### config.mk
export PLATFORM = asap7
export DESIGN_NAME = joystick_mapper_flat
export DESIGN_NICKNAME = d
export VERILOG_FILES = /design/src/rtl/joystick_mapper_if.sv /design/src/rtl/joystick_mapper.sv /design/src/flat_wrapper.sv
export SDC_FILE = /design/constraint.sdc
export NUM_CORES = 1
export LEC_CHECK = 0
export CAP_MARGIN = 20
export CORE_ASPECT_RATIO = 1.5
export CORE_MARGIN = 1
export CORE_UTILIZATION = 50
export CORNER = BC
export DETAILED_ROUTE_END_ITERATION = 10
export DONT_BUFFER_PORTS = 1
export PLACE_DENSITY = 0.72
export SYNTH_ARGS = -nofsm -noshare
export SYNTH_HDL_FRONTEND = slang
export SYNTH_SLANG_ARGS = --single-unit
### constraint.sdc
# times in ps, capacitances in fF
create_clock -name clk -period 570 [get_ports clk]
set_clock_uncertainty 5 [all_clocks]
set_input_delay 171 -clock clk [delete_from_list [all_inputs] [get_ports clk]]
set_output_delay 171 -clock clk [all_outputs]
set_load 10 [all_outputs]
### src/rtl/joystick_mapper_if.sv
// CPU I/O and ZXUNO register bus as seen by the joystick mapper.
// The master side is the CPU/bus fabric; the slave side is the mapper.
`timescale 1ns/1ps
interface joystick_mapper_if;
  logic [15:0] a;
  logic        iorq_n;
  logic        rd_n;
  logic [7:0]  din;
  logic [7:0]  dout;
  logic        oe;
  logic [7:0]  zxuno_addr;
  logic        zxuno_regrd;
  logic        zxuno_regwr;

  modport master (
    output a, iorq_n, rd_n, din, zxuno_addr, zxuno_regrd, zxuno_regwr,
    input  dout, oe
  );

  modport slave (
    input  a, iorq_n, rd_n, din, zxuno_addr, zxuno_regrd, zxuno_regwr,
    output dout, oe
  );
endinterface

### src/rtl/joystick_mapper.sv
// Maps NJOY digital joystick channels onto Kempston, Fuller, Sinclair, Cursor
// and OPQA-Space-M, with a per-channel config register and press-aligned autofire.
`timescale 1ns/1ps
module joystick_mapper #(
  parameter int          NJOY          = 2,
  parameter logic [7:0]  JOYCONF_BASE  = 8'h06,
  parameter logic [7:0]  KEMPSTON_ADDR = 8'h1F,
  parameter logic [7:0]  FULLER_ADDR   = 8'h7F,
  parameter logic [7:0]  DEFAULT_CONF  = 8'h01
) (
  input  logic                 clk,
  input  logic                 rst_n,
  joystick_mapper_if.slave     bus,
  input  logic [6*NJOY-1:0]    joy_in,
  input  logic [4:0]           kbdcol_in,
  output logic [4:0]           kbdcol_out,
  input  logic                 vertical_retrace_int_n
);

  localparam logic [2:0] PROTO_KEMPSTON  = 3'd1;
  localparam logic [2:0] PROTO_SINCLAIR1 = 3'd2;
  localparam logic [2:0] PROTO_SINCLAIR2 = 3'd3;
  localparam logic [2:0] PROTO_CURSOR    = 3'd4;
  localparam logic [2:0] PROTO_FULLER    = 3'd5;
  localparam logic [2:0] PROTO_OPQA      = 3'd6;

  logic [7:0]        conf_r [NJOY];
  logic [3:0]        afc_r  [NJOY];
  logic [6*NJOY-1:0] joy_meta_r;
  logic [6*NJOY-1:0] joy_sync_r;
  logic [NJOY-1:0]   f1_prev_r;
  logic              vr_meta_r;
  logic              vr_sync_r;
  logic              vr_prev_r;

  logic [NJOY-1:0]   r_s, l_s, d_s, u_s, f1_s, f2_s, fire_s, hit_s;
  logic              vr_rise_s;
  logic              io_rd_s;
  logic [7:0]        kemp_s;
  logic [7:0]        full_s;
  logic [7:0]        sel_conf_s;
  logic [4:0]        kmask_s;
  logic [7:0]        dout_s;
  logic              oe_s;
  logic [4:0]        kbd_s;
  logic              unused_s;

  assign vr_rise_s = vr_sync_r & ~vr_prev_r;
  assign io_rd_s   = ~bus.iorq_n & ~bus.rd_n;
  assign unused_s  = bus.a[14];

  // Per-channel decode: active-high directions, optional F1/F2 swap, autofire gating.
  always_comb begin
    r_s    = '0;
    l_s    = '0;
    d_s    = '0;
    u_s    = '0;
    f1_s   = '0;
    f2_s   = '0;
    fire_s = '0;
    hit_s  = '0;
    for (int i = 0; i < NJOY; i++) begin
      r_s[i] = ~joy_sync_r[6*i];
      l_s[i] = ~joy_sync_r[6*i+1];
      d_s[i] = ~joy_sync_r[6*i+2];
      u_s[i] = ~joy_sync_r[6*i+3];
      if (conf_r[i][6]) begin
        f1_s[i] = ~joy_sync_r[6*i+5];
        f2_s[i] = ~joy_sync_r[6*i+4];
      end else begin
        f1_s[i] = ~joy_sync_r[6*i+4];
        f2_s[i] = ~joy_sync_r[6*i+5];
      end
      if (conf_r[i][3]) begin
        fire_s[i] = f1_s[i] & ~afc_r[i][conf_r[i][5:4]];
      end else begin
        fire_s[i] = f1_s[i];
      end
      hit_s[i] = (bus.zxuno_addr == (JOYCONF_BASE + 8'(i)));
    end
  end

  // Config registers, loaded from the ZXUNO write strobe.
  always_ff @(posedge clk or negedge rst_n) begin
    if (!rst_n) begin
      for (int i = 0; i < NJOY; i++) begin
        conf_r[i] <= DEFAULT_CONF;
      end
    end else begin
      for (int i = 0; i < NJOY; i++) begin
        if (bus.zxuno_regwr && hit_s[i]) begin
          conf_r[i] <= bus.din;
        end else begin
          conf_r[i] <= conf_r[i];
        end
      end
    end
  end

  // Input synchronizers; reset to the released level so a held button re-aligns.
  always_ff @(posedge clk or negedge rst_n) begin
    if (!rst_n) begin
      joy_meta_r <= '1;
      joy_sync_r <= '1;
      vr_meta_r  <= 1'b1;
      vr_sync_r  <= 1'b1;
      vr_prev_r  <= 1'b1;
    end else begin
      joy_meta_r <= joy_in;
      joy_sync_r <= joy_meta_r;
      vr_meta_r  <= vertical_retrace_int_n;
      vr_sync_r  <= vr_meta_r;
      vr_prev_r  <= vr_sync_r;
    end
  end

  // Autofire frame counters: held at zero until F1 has been held for a cycle,
  // so a press and a retrace edge in the same cycle still leaves the count at zero.
  always_ff @(posedge clk or negedge rst_n) begin
    if (!rst_n) begin
      f1_prev_r <= '0;
      for (int i = 0; i < NJOY; i++) begin
        afc_r[i] <= 4'd0;
      end
    end else begin
      f1_prev_r <= f1_s;
      for (int i = 0; i < NJOY; i++) begin
        if (!f1_s[i] || !f1_prev_r[i]) begin
          afc_r[i] <= 4'd0;
        end else if (vr_rise_s) begin
          afc_r[i] <= afc_r[i] + 4'd1;
        end else begin
          afc_r[i] <= afc_r[i];
        end
      end
    end
  end

  // Protocol combining and the read/keyboard output mux.
  always_comb begin
    kemp_s     = 8'h00;
    full_s     = 8'hFF;
    kmask_s    = 5'h1F;
    sel_conf_s = 8'h00;
    dout_s     = 8'hFF;
    oe_s       = 1'b0;
    kbd_s      = kbdcol_in;
    for (int i = 0; i < NJOY; i++) begin
      sel_conf_s = sel_conf_s | (hit_s[i] ? conf_r[i] : 8'h00);
      case (conf_r[i][2:0])
        PROTO_KEMPSTON: begin
          kemp_s = kemp_s | {2'b00, f2_s[i], fire_s[i], u_s[i], d_s[i], l_s[i], r_s[i]};
        end
        PROTO_FULLER: begin
          full_s = full_s & ~{fire_s[i], f2_s[i], 2'b00, r_s[i], l_s[i], d_s[i], u_s[i]};
        end
        PROTO_SINCLAIR1: begin
          kmask_s = kmask_s
                  & (bus.a[12] ? 5'h1F : ~{l_s[i], r_s[i], d_s[i], u_s[i], fire_s[i]})
                  & (bus.a[8]  ? 5'h1F : ~{2'b00, f2_s[i], 2'b00});
        end
        PROTO_SINCLAIR2: begin
          kmask_s = kmask_s
                  & (bus.a[11] ? 5'h1F : ~{fire_s[i], u_s[i], d_s[i], r_s[i], l_s[i]})
                  & (bus.a[8]  ? 5'h1F : ~{3'b000, f2_s[i], 1'b0});
        end
        PROTO_CURSOR: begin
          kmask_s = kmask_s
                  & (bus.a[12] ? 5'h1F : ~{d_s[i], u_s[i], r_s[i], f2_s[i], fire_s[i]})
                  & (bus.a[11] ? 5'h1F : ~{l_s[i], 4'b0000});
        end
        PROTO_OPQA: begin
          kmask_s = kmask_s
                  & (bus.a[13] ? 5'h1F : ~{3'b000, l_s[i], r_s[i]})
                  & (bus.a[10] ? 5'h1F : ~{4'b0000, u_s[i]})
                  & (bus.a[9]  ? 5'h1F : ~{4'b0000, d_s[i]})
                  & (bus.a[15] ? 5'h1F : ~{2'b00, f2_s[i], 1'b0, fire_s[i]});
        end
        default: begin
          kmask_s = kmask_s;
        end
      endcase
    end

    if (bus.zxuno_regrd && (|hit_s)) begin
      oe_s   = 1'b1;
      dout_s = sel_conf_s;
    end else if (io_rd_s && (bus.a[7:0] == KEMPSTON_ADDR)) begin
      oe_s   = 1'b1;
      dout_s = kemp_s;
    end else if (io_rd_s && (bus.a[7:0] == FULLER_ADDR)) begin
      oe_s   = 1'b1;
      dout_s = full_s;
    end else if (io_rd_s && !bus.a[0]) begin
      kbd_s = kbdcol_in & kmask_s;
    end else begin
      kbd_s = kbdcol_in;
    end
  end

  assign bus.dout   = dout_s;
  assign bus.oe     = oe_s;
  assign kbdcol_out = kbd_s;

endmodule

### src/flat_wrapper.sv
// flat-port wrapper written by rule: the top's interface ports become plain ports
module joystick_mapper_flat 
#(
  parameter int          NJOY          = 2,
  parameter logic [7:0]  JOYCONF_BASE  = 8'h06,
  parameter logic [7:0]  KEMPSTON_ADDR = 8'h1F,
  parameter logic [7:0]  FULLER_ADDR   = 8'h7F,
  parameter logic [7:0]  DEFAULT_CONF  = 8'h01
)
  (clk, rst_n, joy_in, kbdcol_in, kbdcol_out, vertical_retrace_int_n, bus_a, bus_iorq_n, bus_rd_n, bus_din, bus_zxuno_addr, bus_zxuno_regrd, bus_zxuno_regwr, bus_dout, bus_oe);
  joystick_mapper_if bus_i ();
  input  logic clk;
  input  logic rst_n;
  input  logic [6*NJOY-1:0] joy_in;
  input  logic [4:0] kbdcol_in;
  output logic [4:0] kbdcol_out;
  input  logic vertical_retrace_int_n;
  input wire logic [$bits(bus_i.a)-1:0] bus_a;
  input wire logic [$bits(bus_i.iorq_n)-1:0] bus_iorq_n;
  input wire logic [$bits(bus_i.rd_n)-1:0] bus_rd_n;
  input wire logic [$bits(bus_i.din)-1:0] bus_din;
  input wire logic [$bits(bus_i.zxuno_addr)-1:0] bus_zxuno_addr;
  input wire logic [$bits(bus_i.zxuno_regrd)-1:0] bus_zxuno_regrd;
  input wire logic [$bits(bus_i.zxuno_regwr)-1:0] bus_zxuno_regwr;
  output wire logic [$bits(bus_i.dout)-1:0] bus_dout;
  output wire logic [$bits(bus_i.oe)-1:0] bus_oe;
  assign bus_i.a = bus_a;
  assign bus_i.iorq_n = bus_iorq_n;
  assign bus_i.rd_n = bus_rd_n;
  assign bus_i.din = bus_din;
  assign bus_i.zxuno_addr = bus_zxuno_addr;
  assign bus_i.zxuno_regrd = bus_zxuno_regrd;
  assign bus_i.zxuno_regwr = bus_zxuno_regwr;
  assign bus_dout = bus_i.dout;
  assign bus_oe = bus_i.oe;
  joystick_mapper #(.NJOY(NJOY), .JOYCONF_BASE(JOYCONF_BASE), .KEMPSTON_ADDR(KEMPSTON_ADDR), .FULLER_ADDR(FULLER_ADDR), .DEFAULT_CONF(DEFAULT_CONF)) u_core (.clk(clk), .rst_n(rst_n), .bus(bus_i), .joy_in(joy_in), .kbdcol_in(kbdcol_in), .kbdcol_out(kbdcol_out), .vertical_retrace_int_n(vertical_retrace_int_n));
endmodule
==> flow_summary.toml, run 1 <==
[outcome]
status = "complete, no violations"

[grt]
grt_pass1_wl_um = 1440
grt_overflow = 0
grt_max_degree = 54
grt_use_total_pct = 8.19
first_global_vias = 2983

[route]
maxUsedRoutingLayer = "M5"
via_count = 3191
dr_wl_m4_um = 80
drc_errors = 0
wl_per_cell_um = 1.94
ant_nets = 0
dr.pass1.iters = 4
drt-vias-per-instance = 6.72
m3WireLength_um = 490
drt_iter0_drc = 136
drt-total-wl_um = 923
wl_m2_um = 266

[floorplanning]
dieArea_um2 = 137
start_util_pct = 51.3
core_area_um2 = 91.5
io_pins = 70
rows = 43
chipHeight_um = 13.9
die_x_um = 9.91

[clock_tree]
clock_latency_ps = 44
postCtsHoldBufs = 0
cts_max_level = 2
cts-buffers-inserted = 5
cts_sinks = 53
cts_tree = "built"
root_buffer = "BUFx4"
clock_path_buffers = 2
cts_resized = 0
clk_pin_slew_worst_paths_ps = 22
cts_setup_buffers = 0

[hold_path]
hold-path-endpoint = "u_core.joy_sync_r[7]"
min_from = "u_core.joy_meta_r[7]"
hold_depth = 1
hp-class = "register to register"

[critical_path]
crit_fanout = 8
path_class = "primary input to primary output"
worstReg2RegStart = "u_core.vr_sync_r"
slowest_delay_ps = 40
worstPathRequired_ps = 394
slowest_stage = "OA211x2"
rr_worst_depth = 6
crit_chain = "NOR3x1 > AND5x2 > AND2x4 > OR4x2 > AO221x1 > OA211x2"
worstPathArrival_ps = 333
timing.rr.end = "u_core.afc_r[3]"
cp-start-kind = "primary input"
crit_path_end_kind = "primary output"
rrSetupSlack_ps = 389

[yosys]
synthTopCellsByArea = "DFFASRHQNx1 43%, NAND2x1 7.8%, OA21x2 6.5%"
ys.flop_type = "DFFASRHQNx1"
syn-cell-area_um2 = 46.9
synth_area_per_cell_um2 = 0.136
yosysTopAreaCell = "DFFASRHQNx1"
synth_common_cells = "54 x INVx1, 53 x DFFASRHQNx1, 42 x NAND2x1, 30 x OA21x2, 18 x AO21x1"
synth.most_common_cell = "INVx1"
synth_cells = 344
yosys.area.top_type_share_pct = 42.8
ys_async_sr_fraction_pct = 100
synth-seq-area-share_pct = 42.8
ys_warn_count = 1
ys_ff_latch = 53
synth_cell_types = 33

[power]
power.clock.fraction_pct = 31.3
vdd_drop_max_mv = 1.61
power_frac_comb_pct = 16.2
power_density_nw_per_um2 = 4590
cell_internal_pwr_mw = 0.158
switching_share_pct = 33.3
p_switching_mw = 0.0787
total_power_mw = 0.237
power.leakage_nw = 26.7
pwr-share-seq_pct = 52.5

[place]
gp_congestion = 0.603
dp_hpwl_um = 736
pre_cts_ws_ps = 60.5
numPortBuffers = 0

[sta]
fmax_mhz = 1960
period_needed_ps = 509
drv_slew = 0
fin_tns_setup_ps = 0
rsz0062_at_grt = "false"
max-slew-margin-rel_pct = 63.6
hold_viol_final = 0
fin_ws_ps = 60.7
fin_crit_sh_pct = 89.4
tightest_slew_ps = 117
setup_violations = 0

[final_layout]
drive_gt1_share_pct = 22.1
fillers = 512
synthToLayoutAreaGrowth_pct = 10.0
final_nets = 444
fin_util_pct = 56.4
antennaDiodeCount = 0

[job]
drv_cap = 0
[worst max-delay path, delay by kind of cell]
kind	cells	cell delay [ps]
AO/OA/AOI/OAI	2	65
AND/OR/NAND/NOR	4	95
[power groups by stage]
stage          clock network [mW]  registers [mW]  logic (mW)
2_1_floorplan                   0           0.124      0.0400
4_1_cts                    0.0758           0.124      0.0381
3_3_place_gp                    0           0.128      0.0378
6_report                   0.0740           0.124      0.0385
3_5_place_dp                    0           0.128      0.0381
5_1_grt                    0.0796           0.125      0.0401
[stage by stage]
| stage | area, um^2 | cells | hold WS (ps) |
|---|---|---|---|
| 2_1_floorplan | 49.2 | 396 | 25.8 |
| 3_3_place_gp | 50.6 | 467 | 25.9 |
| 3_5_place_dp | 50.6 | 467 | 26.1 |
| 4_1_cts | 51.6 | 475 | 25.0 |
| 5_1_grt | 51.6 | 475 | 25.7 |
| 6_report | 51.6 | 475 | 24.4 |
[sequential cells by signal (all words and copies together) (netlist names)]
signal / cells
u_core.afc_r: 8
u_core.conf_r: 16
u_core.f1_prev_r: 2
u_core.joy_meta_r: 12
u_core.joy_sync_r: 12
u_core.vr_meta_r: 1
u_core.vr_prev_r: 1
u_core.vr_sync_r: 1
[cells in the final DEF (no fill, tap or decap)]
master and n:
AND2x2 17, DFFASRHQNx1 53, NOR2x1 12, XOR2x2 4
AND3x1 15, NOR3x1 1, AND5x2 1, OAI21x1 7
OA22x2 1, AND3x4 1, AO21x1 18, CKINVDCx5p33 1
AO32x1 8, AOI22x1 7, OA33x2 2, OR4x2 1
OR2x4 1, NAND3x1 3, TIEHIx1 53, BUFx4 5
OA222x2 2, AOI21x1 3, OR2x2 6, INVx4 1
OR3x1 10, AOI211x1 3, OA21x2 30, NAND2x1 42
AO221x1 10, AO22x1 1, INVx1 54, OA211x2 11
INVx5 1, AND2x4 1, AND4x1 3
[how the worst max path moves through the flow]
| stage | start | endpoint | slack [ps] | cells past startpoint |
|---|---|---|---|---|
| 2_1_floorplan | bus_zxuno_addr[4] | kbdcol_out[0] | 70 | 6 |
| 4_1_cts | bus_zxuno_addr[4] | kbdcol_out[0] | 60 | 6 |
| 3_3_place_gp | bus_zxuno_addr[4] | kbdcol_out[0] | 61 | 6 |
| 6_report | bus_zxuno_addr[4] | kbdcol_out[0] | 61 | 6 |
| 3_5_place_dp | bus_zxuno_addr[4] | kbdcol_out[0] | 61 | 6 |
| 5_1_grt | bus_zxuno_addr[4] | kbdcol_out[0] | 57 | 6 |
[layout make-up]
type | instances | area (um^2) | area share, %
multi-input combinational | 221 | 23.3 | 45.2
inverter | 54 | 2.36 | 4.57
tap | 86 | 2.51 | 4.86
clock inverter | 3 | 0.510 | 0.988
tie | 53 | 2.32 | 4.49
sequential | 53 | 20.1 | 38.9
clock buffer | 5 | 0.510 | 0.988
[cells by family (layout without fill, tap and decap cells)]
group	Yosys count	after routing	synth area share [%]
simple gates	114	114	22.9
other cells	1	53	0.0932
xor+xnor	4	4	1.37
compound gates	103	103	25.4
buf+inv	69	62	7.39
flops	53	53	42.8
[per-layer routing]
layer  vias up  global-route usage [%]
M4          63                    2.39
M7           -                       0
M2        1705                    13.9
M6           0                       0
M1        1211                       -
M3         212                    18.4
M5           0                    5.17
(Power assumes the default switching activity.)
==> run 2, diff against run 1 <==
- CORE_ASPECT_RATIO: 1.5 -> 0.5
- PLACE_DENSITY: 0.72 -> not set
- PLACE_DENSITY_LB_ADDON: not set -> 0.2
- SLEW_MARGIN: not set -> 20
==> run 2 against run 1 <==
Effect of this change: flip-flop and latch count stayed put; hold slack better by 1.6 ps; largest power group unchanged; largest cell class unchanged; critical path type unchanged; sequential share of layout area is 1.1 points higher; wire length is 2.6% higher.
==> flow_summary.toml, run 2 (synthesis results as in run 1) <==
[clock_tree]
cts_setup_buffers = 0
clk_pin_slew_worst_paths_ps = 21
clock_latency_ps = 45
cts_sinks = 53
root_buffer = "BUFx4"
cts_tree = "built"
clock_path_buffers = 2
cts_resized = 0
cts-buffers-inserted = 5
cts_max_level = 2
postCtsHoldBufs = 0

[sta]
fin_crit_sh_pct = 89.3
fin_ws_ps = 60.7
fmax_mhz = 1960
drv_slew = 0
fin_tns_setup_ps = 0
tightest_slew_ps = 115
hold_viol_final = 0
setup_violations = 0
rsz0062_at_grt = "false"
max-slew-margin-rel_pct = 64.1
period_needed_ps = 509

[route]
drt_iter0_drc = 144
via_count = 3338
drc_errors = 0
ant_nets = 0
wl_per_cell_um = 2.16
drt-vias-per-instance = 7.62
drt-total-wl_um = 947
dr.pass1.iters = 4

[place]
numPortBuffers = 0
place_area_um2 = 49.6
gp_congestion = 0.649
pre_cts_ws_ps = 61.0
dp_hpwl_um = 716

[floorplanning]
core_area_um2 = 92.2
dieArea_um2 = 139
io_pins = 70
rows = 25
chipHeight_um = 8.85
start_util_pct = 50.9
die_x_um = 15.7

[critical_path]
crit_path_end_kind = "primary output"
worstPathArrival_ps = 333
rr_worst_depth = 6
path_class = "primary input to primary output"
slowest_delay_ps = 39
crit_chain = "NOR3x1 > AND5x2 > AND2x4 > OR4x2 > AO221x1 > OA211x2"
worstPathRequired_ps = 394
slowest_stage = "OA211x2"
crit_fanout = 8
cp-start-kind = "primary input"

[final_layout]
final_area_um2 = 50.2
fin_util_pct = 54.5
antennaDiodeCount = 0
layout_commonest_cell = "INVx1"
final_nets = 444
final_cell_mix = "54 x INVx1, 53 x DFFASRHQNx1, 53 x TIEHIx1, 42 x NAND2x1, 30 x OA21x2"
largest_register = "u_core.conf_r"
reg_top3 = "u_core.conf_r (16), u_core.joy_meta_r (12), u_core.joy_sync_r (12)"
largest_register_ffs = 16
drive_gt1_share_pct = 21.9
synthToLayoutAreaGrowth_pct = 7.05

[grt]
grt_overflow = 0
grt_use_total_pct = 8.34
first_global_vias = 3039
grt_max_degree = 54
grt_pass1_wl_um = 1450

[power]
power.leakage_nw = 26.6
vdd_drop_max_mv = 1.27
power_density_nw_per_um2 = 4620
total_power_mw = 0.232

[hold_path]
hp-class = "register to register"
hold_depth = 1

[job]
drv_cap = 0

[outcome]
status = "complete, no violations"
[run 2: per-layer routing]
layer  track usage, %  wire length (um)  vias to the layer above
M2               18.4               314                     1759
M6                  0                 0                        2
M7              0.216                 2                        -
M5               3.18                57                        2
M3               15.9               438                      296
M4               3.28               133                       69
M1                  -                 -                     1210
[run 2: layout make-up]
cell class	instances	area, um^2
clock buffer	5	0.510
clock inverter	2	0.175
fill	505	42.0
inverter	54	2.36
multi-input combinational	221	23.3
sequential	53	20.1
tap	50	1.46
tie	53	2.32
[run 2: path summary, 6_finish.rpt]
kind | to | start | slack, ps
setup / recovery | kbdcol_out[0] | bus_zxuno_addr[4] | 61
hold / removal | u_core.joy_sync_r[2] | u_core.joy_meta_r[2] | 26
setup reg to reg | u_core.afc_r[3] | u_core.vr_sync_r | 390
hold reg to reg | u_core.joy_sync_r[2] | u_core.joy_meta_r[2] | 26
max in group asynchronous | u_core.joy_sync_r[8] | rst_n | 399
min in group asynchronous | u_core.conf_r[1] | rst_n | 101
[run 2: metrics by stage]
step	hold slack, ps	instances
after floorplan	25.8	396
after global placement	26.0	431
after detailed placement	26.2	431
after CTS	25.4	438
after global routing	25.3	438
final	25.9	438
[run 2: critical path, delay by kind of cell]
family | cells | cell delay (ps)
simple gates | 4 | 95
compound gates | 2 | 63
[run 2: power by group]
part | internal, mW | switching (mW)
clock | 0.0238 | 0.0455
combinational | 0.0166 | 0.0219
sequential | 0.116 | 0.00852
==> run 3, diff against run 2 <==
- MAX_ROUTING_LAYER: not set -> M5
==> run 3 against run 2 <==
Effect of this change: cell count unchanged; wire length decreased by 0.95%; via count decreased by 0.54%; largest cell class unchanged; largest power group unchanged; global-route usage increased by 2.4 points.
==> flow_summary.toml, run 3 (synthesis results as in run 1) <==
[outcome]
status = "complete, no violations"

[sta]
hold_viol_final = 0
tightest_slew_ps = 114
setup_violations = 0
drv_slew = 0
max-slew-margin-rel_pct = 64.4
fmax_mhz = 1960
fin_crit_sh_pct = 89.6
fin_ws_ps = 59.5
fin_tns_setup_ps = 0
rsz0062_at_grt = "false"
period_needed_ps = 511

[critical_path]
cpLargestDelayFamily = "simple AND/OR/NAND/NOR gates"
crit_path_end_kind = "primary output"
slowest_delay_ps = 39
crit_fanout = 8
slowest_stage = "OA211x2"
cp-start-kind = "primary input"
path_class = "primary input to primary output"
path_buf_inv = 0
worstPathRequired_ps = 394
crit_chain = "NOR3x1 > AND5x2 > AND2x4 > OR4x2 > AO221x1 > OA211x2"
worstPathArrival_ps = 335

[job]
drv_cap = 0

[clock_tree]
cts-buffers-inserted = 5
root_buffer = "BUFx4"
clk_pin_slew_worst_paths_ps = 22
clock_path_buffers = 2
cts_setup_buffers = 0
cts_max_level = 2
cts_tree = "built"
clock_latency_ps = 44
postCtsHoldBufs = 0
cts_sinks = 53
cts_resized = 0

[route]
drt_iter0_drc = 124
dr.pass1.iters = 4
via_count = 3320
dr_wl_m4_um = 123
drc_errors = 0
wl_per_cell_um = 2.14
ant_nets = 0
m3WireLength_um = 439
drt-total-wl_um = 938
wl_m2_um = 323
drt-vias-per-instance = 7.58

[power]
vdd_drop_max_mv = 1.27
power.leakage_nw = 26.6
power_density_nw_per_um2 = 4610

[final_layout]
largest_register = "u_core.conf_r"
final_nets = 444
largest_register_ffs = 16
antennaDiodeCount = 0
layout_commonest_cell = "INVx1"
fin_util_pct = 54.5
synthToLayoutAreaGrowth_pct = 7.05
final_area_um2 = 50.2
final_cell_mix = "54 x INVx1, 53 x DFFASRHQNx1, 53 x TIEHIx1, 42 x NAND2x1, 30 x OA21x2"
reg_top3 = "u_core.conf_r (16), u_core.joy_meta_r (12), u_core.joy_sync_r (12)"
drive_gt1_share_pct = 21.9

[place]
place_area_um2 = 49.6
pre_cts_ws_ps = 61.0
dp_hpwl_um = 714
numPortBuffers = 0
gp_congestion = 0.754

[grt]
grt_pass1_wl_um = 1450
grt_overflow = 0
first_global_vias = 2996
grt_max_degree = 54
grt_use_total_pct = 10.7

[floorplanning]
io_pins = 70
start_util_pct = 50.9
die_x_um = 15.7
dieArea_um2 = 139
chipHeight_um = 8.85
core_area_um2 = 92.2
rows = 25

[hold_path]
hp-class = "register to register"
run 3: layout make-up:
cell class	count	area, um^2
clock buffers	5	0.510
fillers	480	42.0
inverters	54	2.36
clock inverters	2	0.175
tie cells	53	2.32
flip-flops and latches	53	20.1
well taps	50	1.46
multi-input cells	221	23.3
run 3: path summary, 6_finish.rpt:
path | start | end | slack, ps | cells past startpoint
setup / recovery | bus_zxuno_addr[4] | kbdcol_out[0] | 59 | 6
max in group asynchronous | rst_n | u_core.conf_r[0] | 408 | 0
min in group asynchronous | rst_n | u_core.conf_r[1] | 101 | 0
hold / removal | u_core.joy_meta_r[9] | u_core.joy_sync_r[9] | 26 | 1
hold reg to reg | u_core.joy_meta_r[9] | u_core.joy_sync_r[9] | 26 | 1
setup reg to reg | u_core.vr_sync_r | u_core.afc_r[3] | 391 | 6
run 3: layer usage:
| layer | global-route usage [%] | up-vias | share of wire, % |
|---|---|---|---|
| M7 | - | - | 0 |
| M6 | - | 0 | 0 |
| M5 | 2.75 | 0 | 5.4 |
| M4 | 3.36 | 65 | 13 |
| M3 | 16.0 | 276 | 47 |
| M2 | 18.3 | 1769 | 34 |
| M1 | - | 1210 | - |
run 3: stage by stage:
step | hold WS [ps] | power, mW | cells
2_1_floorplan | 25.8 | 0.164 | 396
3_5_place_dp | 26.2 | 0.166 | 431
6_report | 25.6 | 0.232 | 438
4_1_cts | 26.1 | 0.233 | 438
5_1_grt | 26.9 | 0.239 | 438
3_3_place_gp | 26.0 | 0.165 | 431
run 3: worst register-to-register path: stages, from the launching register on:
cell,delay (ps)
DFFASRHQNx1,41
INVx1,11
NAND2x1,19
OR3x1,31
OR2x2,22
XOR2x2,24
AND2x2,14
run 3: where the power goes:
| part | total (mW) | internal, mW | leakage [nW] | switching, mW |
|---|---|---|---|---|
| combinational | 0.0386 | 0.0166 | 19.8 | 0.0220 |
| sequential | 0.124 | 0.116 | 6.33 | 0.00839 |
| clock | 0.0691 | 0.0237 | 0.511 | 0.0454 |
